## config.mk

```make
export PLATFORM = asap7
export DESIGN_NAME = gauss_accumulator_flat
export DESIGN_NICKNAME = d
export VERILOG_FILES = /design/src/rtl/gauss_accumulator_if.sv /design/src/rtl/gauss_accumulator.sv /design/src/flat_wrapper.sv
export SDC_FILE = /design/constraint.sdc
export NUM_CORES = 1
export LEC_CHECK = 0
export ABC_AREA = 1
export BUFFER_PORTS_ARGS = -buffer_cell BUFx3_ASAP7_75t_R
export CAP_MARGIN = 30
export CORE_UTILIZATION = 50
export CORNER = BC
export CTS_CLUSTER_DIAMETER = 25
export CTS_CLUSTER_SIZE = 12
export DETAILED_ROUTE_END_ITERATION = 6
export HOLD_SLACK_MARGIN = 2.0
export PLACE_DENSITY = 0.71
export REMOVE_ABC_BUFFERS = 1
export SLEW_MARGIN = 30
export SYNTH_ARGS = -nofsm -noshare
export SYNTH_HDL_FRONTEND = slang
export SYNTH_SLANG_ARGS = --single-unit
```

## constraint.sdc

```tcl
# times in ps, capacitances in fF
create_clock -name clk -period 719 [get_ports clk]
set_input_delay 143.8 -clock clk [delete_from_list [all_inputs] [get_ports clk]]
set_output_delay 143.8 -clock clk [all_outputs]
set_load 3 [all_outputs]
```

## src/rtl/gauss_accumulator_if.sv

```systemverilog
// Product-in / pixel-out handshake bundle for the Gaussian window accumulator.
// master = upstream multiplier plus downstream consumer; slave = the accumulator.
interface gauss_accumulator_if;
    logic        prod_valid;
    logic [15:0] prod;
    logic        prod_ready;
    logic        pix_valid;
    logic        pix_ready;
    logic [7:0]  pix_out;

    modport master (
        output prod_valid, prod, pix_ready,
        input  prod_ready, pix_valid, pix_out
    );

    modport slave (
        input  prod_valid, prod, pix_ready,
        output prod_ready, pix_valid, pix_out
    );
endinterface

```

## src/rtl/gauss_accumulator.sv

```systemverilog
// Sums TAPS unsigned kernel products per output pixel, then rounds, normalises
// and saturates the total to 8 bits, holding the pixel until downstream takes it.
module gauss_accumulator #(
    parameter int TAPS  = 9,
    parameter int SHIFT = 4,
    parameter int ACC_W = 20
) (
    input  logic               clk,
    input  logic               rst,
    input  logic               clr,
    gauss_accumulator_if.slave bus
);

    localparam int               CNT_W    = (TAPS > 1) ? $clog2(TAPS) : 1;
    localparam logic [CNT_W-1:0] LAST_TAP = CNT_W'(TAPS - 1);
    localparam logic [ACC_W:0]   HALF     = (ACC_W + 1)'(1) << (SHIFT - 1);

    typedef enum logic {
        ACCUM,
        HOLD
    } state_t;

    state_t           state;
    state_t           state_nxt;
    logic [CNT_W-1:0] tap_cnt;
    logic [ACC_W-1:0] acc;
    logic [7:0]       pix_q;
    logic             pix_valid;
    logic             prod_ready;
    logic             accept;
    logic             closing;
    logic [ACC_W:0]   total;
    logic [ACC_W:0]   rounded;
    logic [ACC_W:0]   scaled;
    logic [7:0]       result;

    // A pending pixel is released and a new product taken in the same cycle.
    assign prod_ready = !pix_valid || bus.pix_ready;
    assign accept     = bus.prod_valid && prod_ready && !clr;
    assign closing    = accept && (tap_cnt == LAST_TAP);

    // NOTE: sequential state uses <= so every flop samples pre-edge values.
    always_ff @(posedge clk) begin
        if (rst) state <= ACCUM;
        else     state <= state_nxt;
    end

    // NOTE: default assignment first so no path leaves state_nxt unassigned (no latch).
    always_comb begin
        state_nxt = state;
        case (state)
            ACCUM: if (closing) state_nxt = HOLD;
            HOLD:  if (bus.pix_ready && !closing) state_nxt = ACCUM;
            default: state_nxt = ACCUM;
        endcase
    end

    always_comb begin
        pix_valid = 1'b0;
        if (state == HOLD) pix_valid = 1'b1;
    end

    // One spare bit keeps total plus rounding from wrapping.
    always_comb begin
        total   = {1'b0, acc} + {{(ACC_W + 1 - 16){1'b0}}, bus.prod};
        rounded = total + HALF;
        scaled  = rounded >> SHIFT;
        result  = (|scaled[ACC_W:8]) ? 8'hFF : scaled[7:0];
    end

    always_ff @(posedge clk) begin
        if (rst) begin
            tap_cnt <= '0;
            acc     <= '0;
            pix_q   <= '0;
        end else if (clr) begin
            tap_cnt <= '0;
            acc     <= '0;
        end else if (accept) begin
            if (closing) begin
                tap_cnt <= '0;
                acc     <= '0;
                pix_q   <= result;
            end else begin
                tap_cnt <= tap_cnt + CNT_W'(1);
                acc     <= total[ACC_W-1:0];
            end
        end
    end

    assign bus.prod_ready = prod_ready;
    assign bus.pix_valid  = pix_valid;
    assign bus.pix_out    = pix_q;

endmodule

```

## src/flat_wrapper.sv

```systemverilog
// flat-port wrapper written by rule: the top's interface ports become plain ports
module gauss_accumulator_flat 
#(
    parameter int TAPS  = 9,
    parameter int SHIFT = 4,
    parameter int ACC_W = 20
)
  (clk, rst, clr, bus_prod_valid, bus_prod, bus_pix_ready, bus_prod_ready, bus_pix_valid, bus_pix_out);
  gauss_accumulator_if bus_i ();
  input  logic clk;
  input  logic rst;
  input  logic clr;
  input wire logic [$bits(bus_i.prod_valid)-1:0] bus_prod_valid;
  input wire logic [$bits(bus_i.prod)-1:0] bus_prod;
  input wire logic [$bits(bus_i.pix_ready)-1:0] bus_pix_ready;
  output wire logic [$bits(bus_i.prod_ready)-1:0] bus_prod_ready;
  output wire logic [$bits(bus_i.pix_valid)-1:0] bus_pix_valid;
  output wire logic [$bits(bus_i.pix_out)-1:0] bus_pix_out;
  assign bus_i.prod_valid = bus_prod_valid;
  assign bus_i.prod = bus_prod;
  assign bus_i.pix_ready = bus_pix_ready;
  assign bus_prod_ready = bus_i.prod_ready;
  assign bus_pix_valid = bus_i.pix_valid;
  assign bus_pix_out = bus_i.pix_out;
  gauss_accumulator #(.TAPS(TAPS), .SHIFT(SHIFT), .ACC_W(ACC_W)) u_core (.clk(clk), .rst(rst), .clr(clr), .bus(bus_i));
endmodule
```

==> After elaboration in Yosys (flattened, before gate mapping) <==
Cells that the tools add are included.
{ "totals": {"ff_bits": 33, "in_bits": 21, "out_inout_bits": 10, "word_cells": 28} }
{ "op_classes": {"n_addsub": 3, "n_eq_ne": 1, "n_mux": 7, "bitwise_logic": 2, "n_reduce_logical": 11} }
{ "ops": {"columns": ["cell", "n"], "rows": [
  ["adder 20 x 16 -> 21 bit", 1],
  ["adder 21 x 4 -> 21 bit (second input constant)", 1],
  ["2-to-1 mux 20 bit", 1],
  ["OR reduction 9 bit", 1],
  ["2-to-1 mux 8 bit", 1],
  ["adder 4 x 1 -> 4 bit (second input constant)", 1],
  ["equality test 4 bit (second input constant)", 1],
  ["logical AND 1 bit", 4],
  ["2-to-1 mux 4 bit", 1],
  ["zero test 1 bit", 3],
  ["2-to-1 mux 1 bit", 3],
  ["AND reduction 3 bit", 1],
  ["inverter 1 bit", 2],
  ["one-hot mux 1 bit (2 select lines)", 1],
  ["OR reduction 2 bit", 1],
  ["logical OR 1 bit", 1]
]} }

==> Depth between registers and ports, before layout <==
Gate-level depths: netlist of the first run.
{ "depth": {"depth_word": 10, "depth_mapped": 15, "ltp_nobuf": 15} }

==> Least setup slack after synthesis of the first run <==
OpenSTA, ideal clock, no wires.
{ "synth_path": {"kind": "input port to flip-flop", "startpoint": "in bus_prod[0]", "endpoint": "reg u_core.pix_q[0], in the netlist u_core.bus.pix_out[0]", "setup_time_ps": 14.5, "arrival_ps": 363.0, "required_time_ps": 704.5, "setup_slack_ps": 341.6, "stages": 14, "cell_sequence": "INVx2 > NOR2x1 > FAx1 > INVx1 > NAND2x1 > OAI21x1 > XOR2x1 > NOR2x2 > NAND2x2 > NOR2x2 > NAND2x2 > NOR3x1 > NOR3x2 > AOI21x1"} }
{ "synth_via": {"elab_chain_len": 4} }
{ "synth_lines": {"columns": ["element", "line_no", "rtl"], "rows": [
  ["start: declaration", "flat_wrapper.sv:14", "input wire logic [$bits(bus_i.prod)-1:0] bus_prod;"],
  ["adder 20 x 16 -> 21 bit *", "gauss_accumulator.sv:65", "total = {1'b0, acc} + {{(ACC_W + 1 - 16){1'b0}}, bus.prod};"],
  ["adder 21 x 4 -> 21 bit *", "gauss_accumulator.sv:66", "rounded = total + HALF;"],
  ["OR reduction 9 bit", "gauss_accumulator.sv:68", "result = (|scaled[ACC_W:8]) ? 8'hFF : scaled[7:0];"],
  ["2-to-1 mux 8 bit *", "gauss_accumulator.sv:68", null],
  ["end signal: assignment", "gauss_accumulator.sv:83", "pix_q <= result;"],
  ["end: declaration", "gauss_accumulator.sv:27", "logic [7:0] pix_q;"]
]} }
Mark *: on every way between the ends. The rest lies on a longest branch, timed or not.
A chain may end at the register's enable or synchronous reset.

==> Worst setup path after layout of the first run <==
{ "layout_path": {"startpoint": "in clr", "endpoint": "reg u_core.pix_q[5], in the netlist u_core.bus.pix_out[5]"} }
{ "layout_via": {"elab_chain_len": 4, "word_cells_on_any_way": 5, "cone_classes": "bitwise (1); reduce/logical (4)"} }
{ "layout_lines": {"columns": ["element", "line_no", "rtl"], "rows": [
  ["start: declaration", "flat_wrapper.sv:12", "input logic clr;"],
  ["zero test 1 bit", "gauss_accumulator.sv:39", "assign accept = bus.prod_valid && prod_ready && !clr;"],
  ["logical AND 1 bit", "gauss_accumulator.sv:39", null],
  ["logical AND 1 bit", "gauss_accumulator.sv:40", "assign closing = accept && (tap_cnt == LAST_TAP);"],
  ["AND reduction 3 bit (no line) *", null, null]
]} }
Marks and branches as above.

==> flow_summary.json, run 1 <==
{
  "ys_seq_elements": 33,
  "vias": 2968,
  "path_class": "in2reg",
  "start_kind": "input pin",
  "critical_path.cell_chain": "BUFx3, INVx1, NAND2x1, NOR2x1, INVx1, NOR2x1, INVx1, NOR2x1, AOI21x1",
  "hold_ws_ps": 44.39,
  "grtUsagem4": 0.01924,
  "drc_errors": 0,
  "power.total_mw": 0.1669,
  "hp-class": "reg2reg",
  "gp_congestion": 0.5575,
  "wl_per_cell_um": 1.557,
  "die_x_um": 11.43,
  "numPortBuffers": 30,
  "avgViaCountPerCell": 6.120,
  "coreArea_um2": 86.26,
  "drtPass1Iterations": 3,
  "maxCapViolCount": 0,
  "min_period_ps": 369.9,
  "finalNonFillerCells": 485,
  "hold_viol": 0,
  "grt-ovfl-total": 0,
  "grt_pass1_wl_um": 1315,
  "worstPathRequired_ps": 748,
  "num_rows": 34,
  "clk_latency_ps": 39,
  "timing.final.ws_setup_ps": 349.1,
  "antennaDiodeCount": 0,
  "worstSetupEndpointType": "register",
  "cts_buffers": 5,
  "tightest_slew_ps": 106.2,
  "yosysUniqueCellTypes": 30,
  "critPathTopFamily": "buffers and inverters",
  "postCtsSetupBuffers": 0,
  "dp.final_hpwl_um": 637.9,
  "areaGrowthSynthToFinish_pct": 10.39,
  "ir_drop_mv": 1.067,
  "syn_inst": 388,
  "busiest_layer": "M3",
  "dp_slack_ps": 305.6,
  "rsz0062_at_grt": "no",
  "status": "finished clean",
  "p_sw_frac": 0.3318,
  "synth_area_um2": 44.48,
  "setup_viol": 0,
  "maxSlewViolCount": 0,
  "cts_tree": "built",
  "clk_pin_slew_ps": 25,
  "p_int_mw": 0.1115,
  "cpPeakStageDelay_ps": 60,
  "seq_area_frac_synth": 0.2163,
  "drive_gt1_frac": 0.2782,
  "clock_power_share": 0.281,
  "num_io_pins": 31,
  "syn_avg_cell_area_um2": 0.1146,
  "worstPathMaxFanout": 13,
  "cts_max_path_buffers": 2,
  "slew_headroom": 0.6682,
  "arrival_ps": 399,
  "critPathBufInv": 4,
  "post_cts_resized": 0,
  "fmax_mhz": 2703,
  "combPwrFrac": 0.291,
  "total_leakage_power_nw": 32.26,
  "cts_max_level": 2,
  "grt_usage": 0.07538,
  "die_y_um": 11.43,
  "p_seq_frac": 0.429,
  "drtIter0Drc": 21,
  "routed_wl_um": 755,
  "grt_util_m2": 0.1605,
  "p_per_area_nw_per_um2": 3398,
  "num-nets-final": 438,
  "start_util": 0.5157,
  "setup_tns_ps": 0,
  "grt_pass1_vias": 3001,
  "cts_root_buffer": "BUFx2",
  "period_share": 0.5145,
  "yosysWarnings": 1,
  "cts_hold_buf": 0,
  "switchingPower_mw": 0.05536,
  "dp.cells": 477,
  "cts.sinks": 33,
  "fin_skew_ps": 3.590,
  "gr-usage-m3": 0.1623,
  "grt_max_degree": 22,
  "cp_slowest_cell": "INVx1",
  "ant_nets": 0,
  "dieArea_um2": 130.7
}
power groups by stage:
| stage | Clock, mW | Sequential (mW) | Combinational, mW |
|---|---|---|---|
| 6_report | 0.0468 | 0.0715 | 0.0485 |
| 3_5_place_dp | 0 | 0.0743 | 0.0487 |
| 2_1_floorplan | 0 | 0.0742 | 0.0396 |
| 4_1_cts | 0.0479 | 0.0715 | 0.0488 |
| 5_1_grt | 0.0501 | 0.0717 | 0.0506 |
| 3_3_place_gp | 0 | 0.0743 | 0.0485 |
final cells by class:
class | instances | area (um2)
Clock buffer | 6 | 0.5978
Clock inverter | 2 | 0.1458
Fill cell | 505 | 37.15
Inverter | 66 | 2.901
Multi-Input combinational cell | 280 | 31.23
Sequential cell | 33 | 9.623
Tap cell | 68 | 1.983
Timing Repair Buffer | 30 | 2.624
sequential cells by signal, summed over array words and instances, names as in the netlist:
signal,cells
u_core.tap_cnt,4
u_core.bus.pix_out,8
u_core.acc,20
u_core.state,1
kinds of logic after synthesis:
group	count (synthesis)	synth area share
flip-flops	33	0.2163
XOR/XNOR	40	0.1452
AO/OA/AOI/OAI	101	0.2606
buffers and inverters	75	0.08161
adder cells (fa/ha/maj)	1	0.004589
AND/OR/NAND/NOR	138	0.2917
stage by stage:
step	utilization	instance area, um2
after floorplan	-	43.75
after global placement	0.5607	48.36
after detailed placement	0.5607	48.36
after CTS	0.5693	49.11
after global routing	0.5693	49.11
final	0.5693	49.11
routing by layer:
layer,wire (um),share of wire,up-vias
M5,25,0.033,0
M3,390,0.52,109
M6,0,0,0
M1,-,-,1277
M4,47,0.062,29
M2,291,0.39,1553
M7,0,0,-
cell usage in the layout (no fill, tap or decap), types with 2 or more instances in the layout:
master    count
NAND2x1      47
OA21x2        8
NAND3x1       2
OAI22x1       9
NOR3x1        3
XNOR2x2      11
OAI21x1      20
INVx3         2
AO21x1       17
AOI21x1      36
BUFx2         5
NOR2x1       47
AND2x2       25
DFFHQNx1     33
XOR2x2       26
XNOR2x1       2
BUFx3        30
INVx1        65
NOR2x2        2
OR4x1         3
AO22x1        9
NAND2x2       2
AND3x1        4
worst reg2reg max path, stage delays in order, from the launching register on:
cell and delay, ps:
DFFHQNx1 60, INVx1 18, FAx1 38, INVx1 13, NAND2x1 13, OAI21x1 17, NAND2x1 17, AOI21x1 10
OAI21x1 15, NOR3x1 16, XOR2x2 27, NAND2x1 16, NOR3x2 22, AOI21x1 15
synth_stat cells:
library cell | number | area share
OAI22x1 | 9 | 0.029
AO22x1 | 9 | 0.027
BUFx6f | 1 | 0.0033
AOI22x1 | 1 | 0.0033
OA211x2 | 1 | 0.0026
INVx1 | 65 | 0.064
OA21x2 | 8 | 0.018
NOR3x2 | 1 | 0.0066
INVx2 | 1 | 0.0013
XOR2x2 | 26 | 0.094
AND2x2 | 25 | 0.049
OR4x1 | 3 | 0.0069
NOR2x1 | 47 | 0.092
NAND3x1 | 2 | 0.0072
AO21x1 | 17 | 0.033
AND3x1 | 4 | 0.0079
DFFHQNx1 | 33 | 0.22
FAx1 | 1 | 0.0046
XNOR2x1 | 2 | 0.0079
NAND2x2 | 2 | 0.0066
NOR3x1 | 3 | 0.011
BUFx2 | 8 | 0.013
OAI21x1 | 20 | 0.052
NAND2x1 | 47 | 0.092
OR5x1 | 1 | 0.0026
AOI21x1 | 36 | 0.094
XOR2x1 | 1 | 0.0039
OR2x4 | 1 | 0.0026
XNOR2x2 | 11 | 0.040
NOR2x2 | 2 | 0.0066
final timing paths:
path | from | end | slack [ps] | cells after the start
max | clr | u_core.bus.pix_out[5] | 349 | 9
min | u_core.tap_cnt[1] | u_core.tap_cnt[1] | 44 | 1
max reg2reg | u_core.acc[1] | u_core.bus.pix_out[3] | 413 | 13
min reg2reg | u_core.tap_cnt[1] | u_core.tap_cnt[1] | 44 | 1
Note: power is estimated with default switching activity, not from simulation.
==> run 2: changes to the inputs <==
- ABC_AREA: 1 -> 0
- PLACE_DENSITY: 0.71 -> 0.74
- clock period: 719 -> 330 ps (I/O delays scaled with it)
==> run 2 against run 1 <==
  * Combinational power increased by 98%
  * Sequential power up 120%
  * Cell area is 9.3% lower
  * Wire length fell by 9.7%
  * Power up 100%
  * Non-clock buffer count increased by 14
  * Core utilization is 1.7 points higher
  * Largest power group unchanged
  * Highest routed layer unchanged
==> flow_summary.json, run 2 <==
{
  "start_kind": "register",
  "fmax_mhz": 3251,
  "num_io_pins": 31,
  "areaGrowthSynthToFinish_pct": 13.06,
  "drc_errors": 0,
  "min_period_ps": 307.6,
  "synth_area_um2": 39.41,
  "combPwrFrac": 0.284,
  "synth_comb_area_leader": "compound AO/OA/AOI/OAI gates",
  "cts_hold_buf": 0,
  "gp_congestion": 0.5504,
  "status": "finished clean",
  "num_rows": 32,
  "cts_max_level": 2,
  "clk_pin_slew_ps": 24,
  "async_flop_share": 0,
  "final_area_um2": 44.56,
  "yosysUniqueCellTypes": 47,
  "die_y_um": 10.88,
  "dp.final_hpwl_um": 536,
  "synth_fa_ha_area_frac": 0.01850,
  "drive_gt1_frac": 0.4661,
  "yosys.area_share.simple": 0.2494,
  "postCtsSetupBuffers": 0,
  "cts_root_buffer": "BUFx2",
  "period_share": 0.9320,
  "yosysWarnings": 1,
  "grt-ovfl-total": 0,
  "syn_inst": 313,
  "grt_pass1_wl_um": 1166,
  "drtIter0Drc": 78,
  "arrival_ps": 346,
  "tightest_slew_ps": 120.0,
  "synth.top_cell.area_share": 0.2442,
  "ir_drop_mv": 1.866,
  "switchingPower_mw": 0.1025,
  "synth_compound_area_frac": 0.2752,
  "slew_headroom": 0.6250,
  "drtPass1Iterations": 4,
  "p_sw_frac": 0.3028,
  "grt_usage": 0.07375,
  "p_seq_frac": 0.457,
  "routed_wl_um": 682,
  "syn_avg_cell_area_um2": 0.1259,
  "grt_max_degree": 25,
  "avgViaCountPerCell": 6.713,
  "worstSetupEndpointType": "register",
  "cts_buffers": 5,
  "fin_skew_ps": 3.291,
  "nFillCells": 420,
  "numPortBuffers": 30,
  "largest_reg_flops": 20,
  "post_cts_resized": 0,
  "vias": 2806,
  "synth_common_cells": "INVx1, DFFHQNx1, AND2x2",
  "ys_seq_elements": 33,
  "maxCapViolCount": 0,
  "cts_tree": "built",
  "p_int_mw": 0.2360,
  "clk_latency_ps": 39,
  "num-nets-final": 375,
  "start_util": 0.5182,
  "hp-class": "in2reg",
  "final_common_cell": "BUFx3",
  "rsz0062_at_grt": "no",
  "cts.sinks": 33,
  "antennaDiodeCount": 0,
  "die_x_um": 10.88,
  "clock_power_share": 0.259,
  "timing.final.ws_setup_ps": 22.44,
  "regMostFlops": "u_core.acc",
  "placed_area_um2": 43.93,
  "maxSlewViolCount": 0,
  "dieArea_um2": 118.3,
  "synth_area_leaders": "DFFHQNx1, XNOR2x2, OA21x2",
  "hold_viol": 0,
  "path_class": "reg2reg",
  "ant_nets": 0,
  "setup_viol": 0,
  "synth_xor_area_frac": 0.1365,
  "coreArea_um2": 76.05,
  "cts_max_path_buffers": 2,
  "grt_pass1_vias": 2628,
  "synth_top_area_cell": "DFFHQNx1",
  "dp_slack_ps": -14.99,
  "p_per_area_nw_per_um2": 7598,
  "layout_common_cells": "BUFx3, INVx1, DFFHQNx1, AND2x2, OA21x2",
  "wl_per_cell_um": 1.632,
  "worstPathMaxFanout": 8,
  "synth.most_common_cell": "INVx1",
  "seq_area_frac_synth": 0.2442,
  "total_leakage_power_nw": 30.87,
  "worstPathRequired_ps": 368,
  "ys.flop_type": "DFFHQNx1"
}
==> run 2: metrics by stage <==
step,instances,setup TNS [ps],hold WS [ps],util,power (mW)
2_1_floorplan,302,0,45.05,-,0.2316
3_3_place_gp,410,-101.7,47.49,0.5776,0.2565
3_5_place_dp,410,-112.6,47.97,0.5776,0.2568
4_1_cts,418,0,39.90,0.5859,0.3406
5_1_grt,418,0,39.88,0.5859,0.3486
6_report,418,0,39.80,0.5859,0.3385
==> run 2: cell families (layout without fill, tap and decap cells) <==
kind of cell,count (synthesis),count (layout)
buffers and inverters,52,93
xor gates and xnor gates,33,33
DFF,33,33
AOI/OAI and AO/OA,88,88
and+or+nand+nor,102,102
adders and majority gates,5,5
==> run 2: area by class of cell <==
type | instances | area (um2) | share of cell area
multi-input cells | 228 | 26.78 | 0.6011
flip-flops and latches | 33 | 9.623 | 0.2160
repair buffers | 44 | 3.849 | 0.08639
well taps | 64 | 1.866 | 0.04188
inverters | 41 | 1.808 | 0.04058
clock buffers | 7 | 0.5540 | 0.01243
clock inverters | 1 | 0.07290 | 0.001636
==> run 2: per-layer routing <==
metal	wire [um]	up-vias	GRT usage
M1	-	1146	-
M6	0	0	0
M7	0	-	0
M5	17	0	0.01944
M4	53	20	0.01973
M3	318	129	0.1415
M2	291	1511	0.1776
==> run 2: critical path, stage by stage, from the launching register on <==
cell,delay (ps)
DFFHQNx1,48
INVx1,16
FAx1,21
INVx1,14
AO221x2,26
AND4x2,30
OA21x2,25
AO21x2,21
AOI21x1,9
OR4x1,26
OR5x1,49
OA21x2,22
==> run 2: power by group through the flow <==
stage | clock, mW | combinational [mW] | sequential [mW]
after CTS | 0.0895 | 0.0963 | 0.155
final | 0.0877 | 0.0961 | 0.155
after detailed placement | 0 | 0.0959 | 0.161
after global routing | 0.0935 | 0.100 | 0.155
after floorplan | 0 | 0.0708 | 0.161
after global placement | 0 | 0.0956 | 0.161
==> run 2: worst paths after layout <==
kind / from / endpoint / slack (ps) / depth (start not counted)
max: u_core.acc[1] / u_core.bus.pix_out[3] / 22 / 11
min: rst / u_core.state / 40 / 2
max reg2reg: u_core.acc[1] / u_core.bus.pix_out[3] / 22 / 11
min reg2reg: u_core.tap_cnt[1] / u_core.tap_cnt[1] / 48 / 2
==> run 3: changes to the inputs <==
- CORE_UTILIZATION: 50 -> 54
- PLACE_DENSITY: 0.74 -> 0.79
==> run 3 against run 2 <==
  * Core utilization is 5.0 points higher
  * Global-route usage rose by 0.57 points
  * Cell count down 0.48%
  * Clock skew down 0.11 ps
  * Largest power group is now clock
  * Combinational power about the same
  * Hold slack worse by 1.1 ps
  * Cell area rose by 1.3%
  * Register-to-register slack worse by 2 ps
  * Setup slack worse by 1.8 ps
  * Critical path depth stayed put
  * First-iteration DRC count fell by 23%
==> flow_summary.json, run 3 (same netlist as run 2, synthesis figures left out) <==
{
  "postCtsSetupBuffers": 0,
  "cts_root_buffer": "BUFx2",
  "path_class": "reg2reg",
  "setup_tns_ps": 0,
  "hold_viol": 0,
  "vias": 2812,
  "fin_skew_ps": 3.186,
  "status": "finished clean",
  "rsz0062_at_grt": "no",
  "startpoint": "u_core.acc[0]",
  "cts_hold_buf": 0,
  "grt_usage": 0.07943,
  "grt_pass1_wl_um": 1159,
  "start_kind": "register",
  "numPortBuffers": 30,
  "coreArea_um2": 70.96,
  "avgViaCountPerCell": 6.760,
  "cts_tree": "built",
  "grt-ovfl-total": 0,
  "worstSetupEndpointType": "register",
  "critPathTopFamily": "simple AND/OR/NAND/NOR gates",
  "r2r-start": "u_core.acc[0]",
  "nFillCells": 378,
  "maxSlewViolCount": 0,
  "drive_gt1_frac": 0.4661,
  "r2r_slack_ps": 21,
  "ant_nets": 0,
  "p_per_area_nw_per_um2": 9109,
  "regMostFlops": "u_core.acc",
  "largest_reg_flops": 20,
  "cpPeakStageDelay_ps": 51,
  "period_share": 0.9375,
  "dp.final_hpwl_um": 538.1,
  "dieArea_um2": 111.1,
  "finalNonFillerCells": 416,
  "drc_errors": 0,
  "ir_drop_mv": 3.055,
  "grt_pass1_vias": 2650,
  "num-nets-final": 375,
  "maxCapViolCount": 0,
  "cp_slowest_cell": "DFFHQNx1",
  "cts_max_path_buffers": 2,
  "final_area_um2": 45.14,
  "wl_per_cell_um": 1.644,
  "worstPathMaxFanout": 8,
  "cts_max_level": 2,
  "total_leakage_power_nw": 31.60,
  "setup_viol": 0,
  "dp.cells": 408,
  "layout_common_cells": "BUFx3, INVx1, DFFHQNx1, AND2x2, OA21x2",
  "drtPass1Iterations": 3,
  "min_period_ps": 309.4,
  "tightest_slew_ps": 118.3,
  "grt_max_degree": 25,
  "cts.sinks": 33,
  "fmax_mhz": 3232,
  "min-delay-start": "rst",
  "hp-class": "in2reg",
  "die_y_um": 10.54,
  "clk_pin_slew_ps": 26,
  "routed_wl_um": 684,
  "critical_path.cell_chain": "NOR2x1, FAx1, INVx1, AO221x2, AND4x2, OA21x2, OR3x1, XOR2x2, OR4x1, OR5x1, OA31x2",
  "num_rows": 31,
  "final_common_cell": "BUFx3",
  "slew_headroom": 0.6302,
  "num_io_pins": 31,
  "critPathBufInv": 1,
  "placed_area_um2": 43.87,
  "gp_congestion": 0.5341,
  "cts_buffers": 5,
  "worstPathRequired_ps": 369,
  "clk_latency_ps": 39,
  "start_util": 0.5554,
  "drtIter0Drc": 60,
  "final_core_util": 0.6361,
  "post_cts_resized": 0,
  "antennaDiodeCount": 0,
  "arrival_ps": 348,
  "die_x_um": 10.54,
  "areaGrowthSynthToFinish_pct": 14.54
}
## run 3: cell types whose count changed in the layout (fill, tap and decap cells not counted), sizes merged
cell	previous run	this run
INV	42	41
BUF	51	52
## run 3: report_power, final
part | switching (mW) | internal (mW) | total (mW)
combinational | 0.0458 | 0.0504 | 0.0962
sequential | 0.00235 | 0.153 | 0.155
clock | 0.0586 | 0.102 | 0.160
total | 0.107 | 0.304 | 0.411
## run 3: worst reg2reg max path, stage by stage, from the launching register on
cell and delay, ps:
DFFHQNx1 51, NOR2x1 17, FAx1 24, INVx1 13, AO221x2 30, AND4x2 18
OA21x2 17, OR3x1 21, XOR2x2 20, OR4x1 24, OR5x1 50, OA31x2 24
## run 3: metal layers
layer / up-vias / routed length [um] / track usage
M2: 1534 / 275 / 0.1869
M7: - / 0 / 0
M6: 0 / 0 / 0
M4: 19 / 58 / 0.02154
M3: 112 / 334 / 0.1584
M1: 1147 / - / -
M5: 0 / 15 / 0.01748
## run 3: area by class of cell
class | count | area [um2] | area share
inverter | 41 | 1.808 | 0.04005
sequential | 33 | 9.623 | 0.2132
tap | 62 | 1.808 | 0.04005
clock buffer | 8 | 1.268 | 0.02810
timing repair buffer | 44 | 3.849 | 0.08527
multi-input combinational | 228 | 26.78 | 0.5933
## run 3: final timing paths
kind                                               to  cells after the start
worst max-delay path            u_core.bus.pix_out[7]                     11
worst max register to register  u_core.bus.pix_out[7]                     11
worst min register to register  u_core.bus.pix_out[0]                      2
worst min-delay path                     u_core.state                      2
## run 3: through the flow
step | hold slack, ps | worst slack [ps] | total power, mW
2_1_floorplan | 45.05 | 1.126 | 0.2316
3_3_place_gp | 47.42 | -13.19 | 0.2564
3_5_place_dp | 47.99 | -16.45 | 0.2569
4_1_cts | 38.97 | 20.74 | 0.4106
5_1_grt | 39.14 | 10.20 | 0.4211
6_report | 38.75 | 20.64 | 0.4112
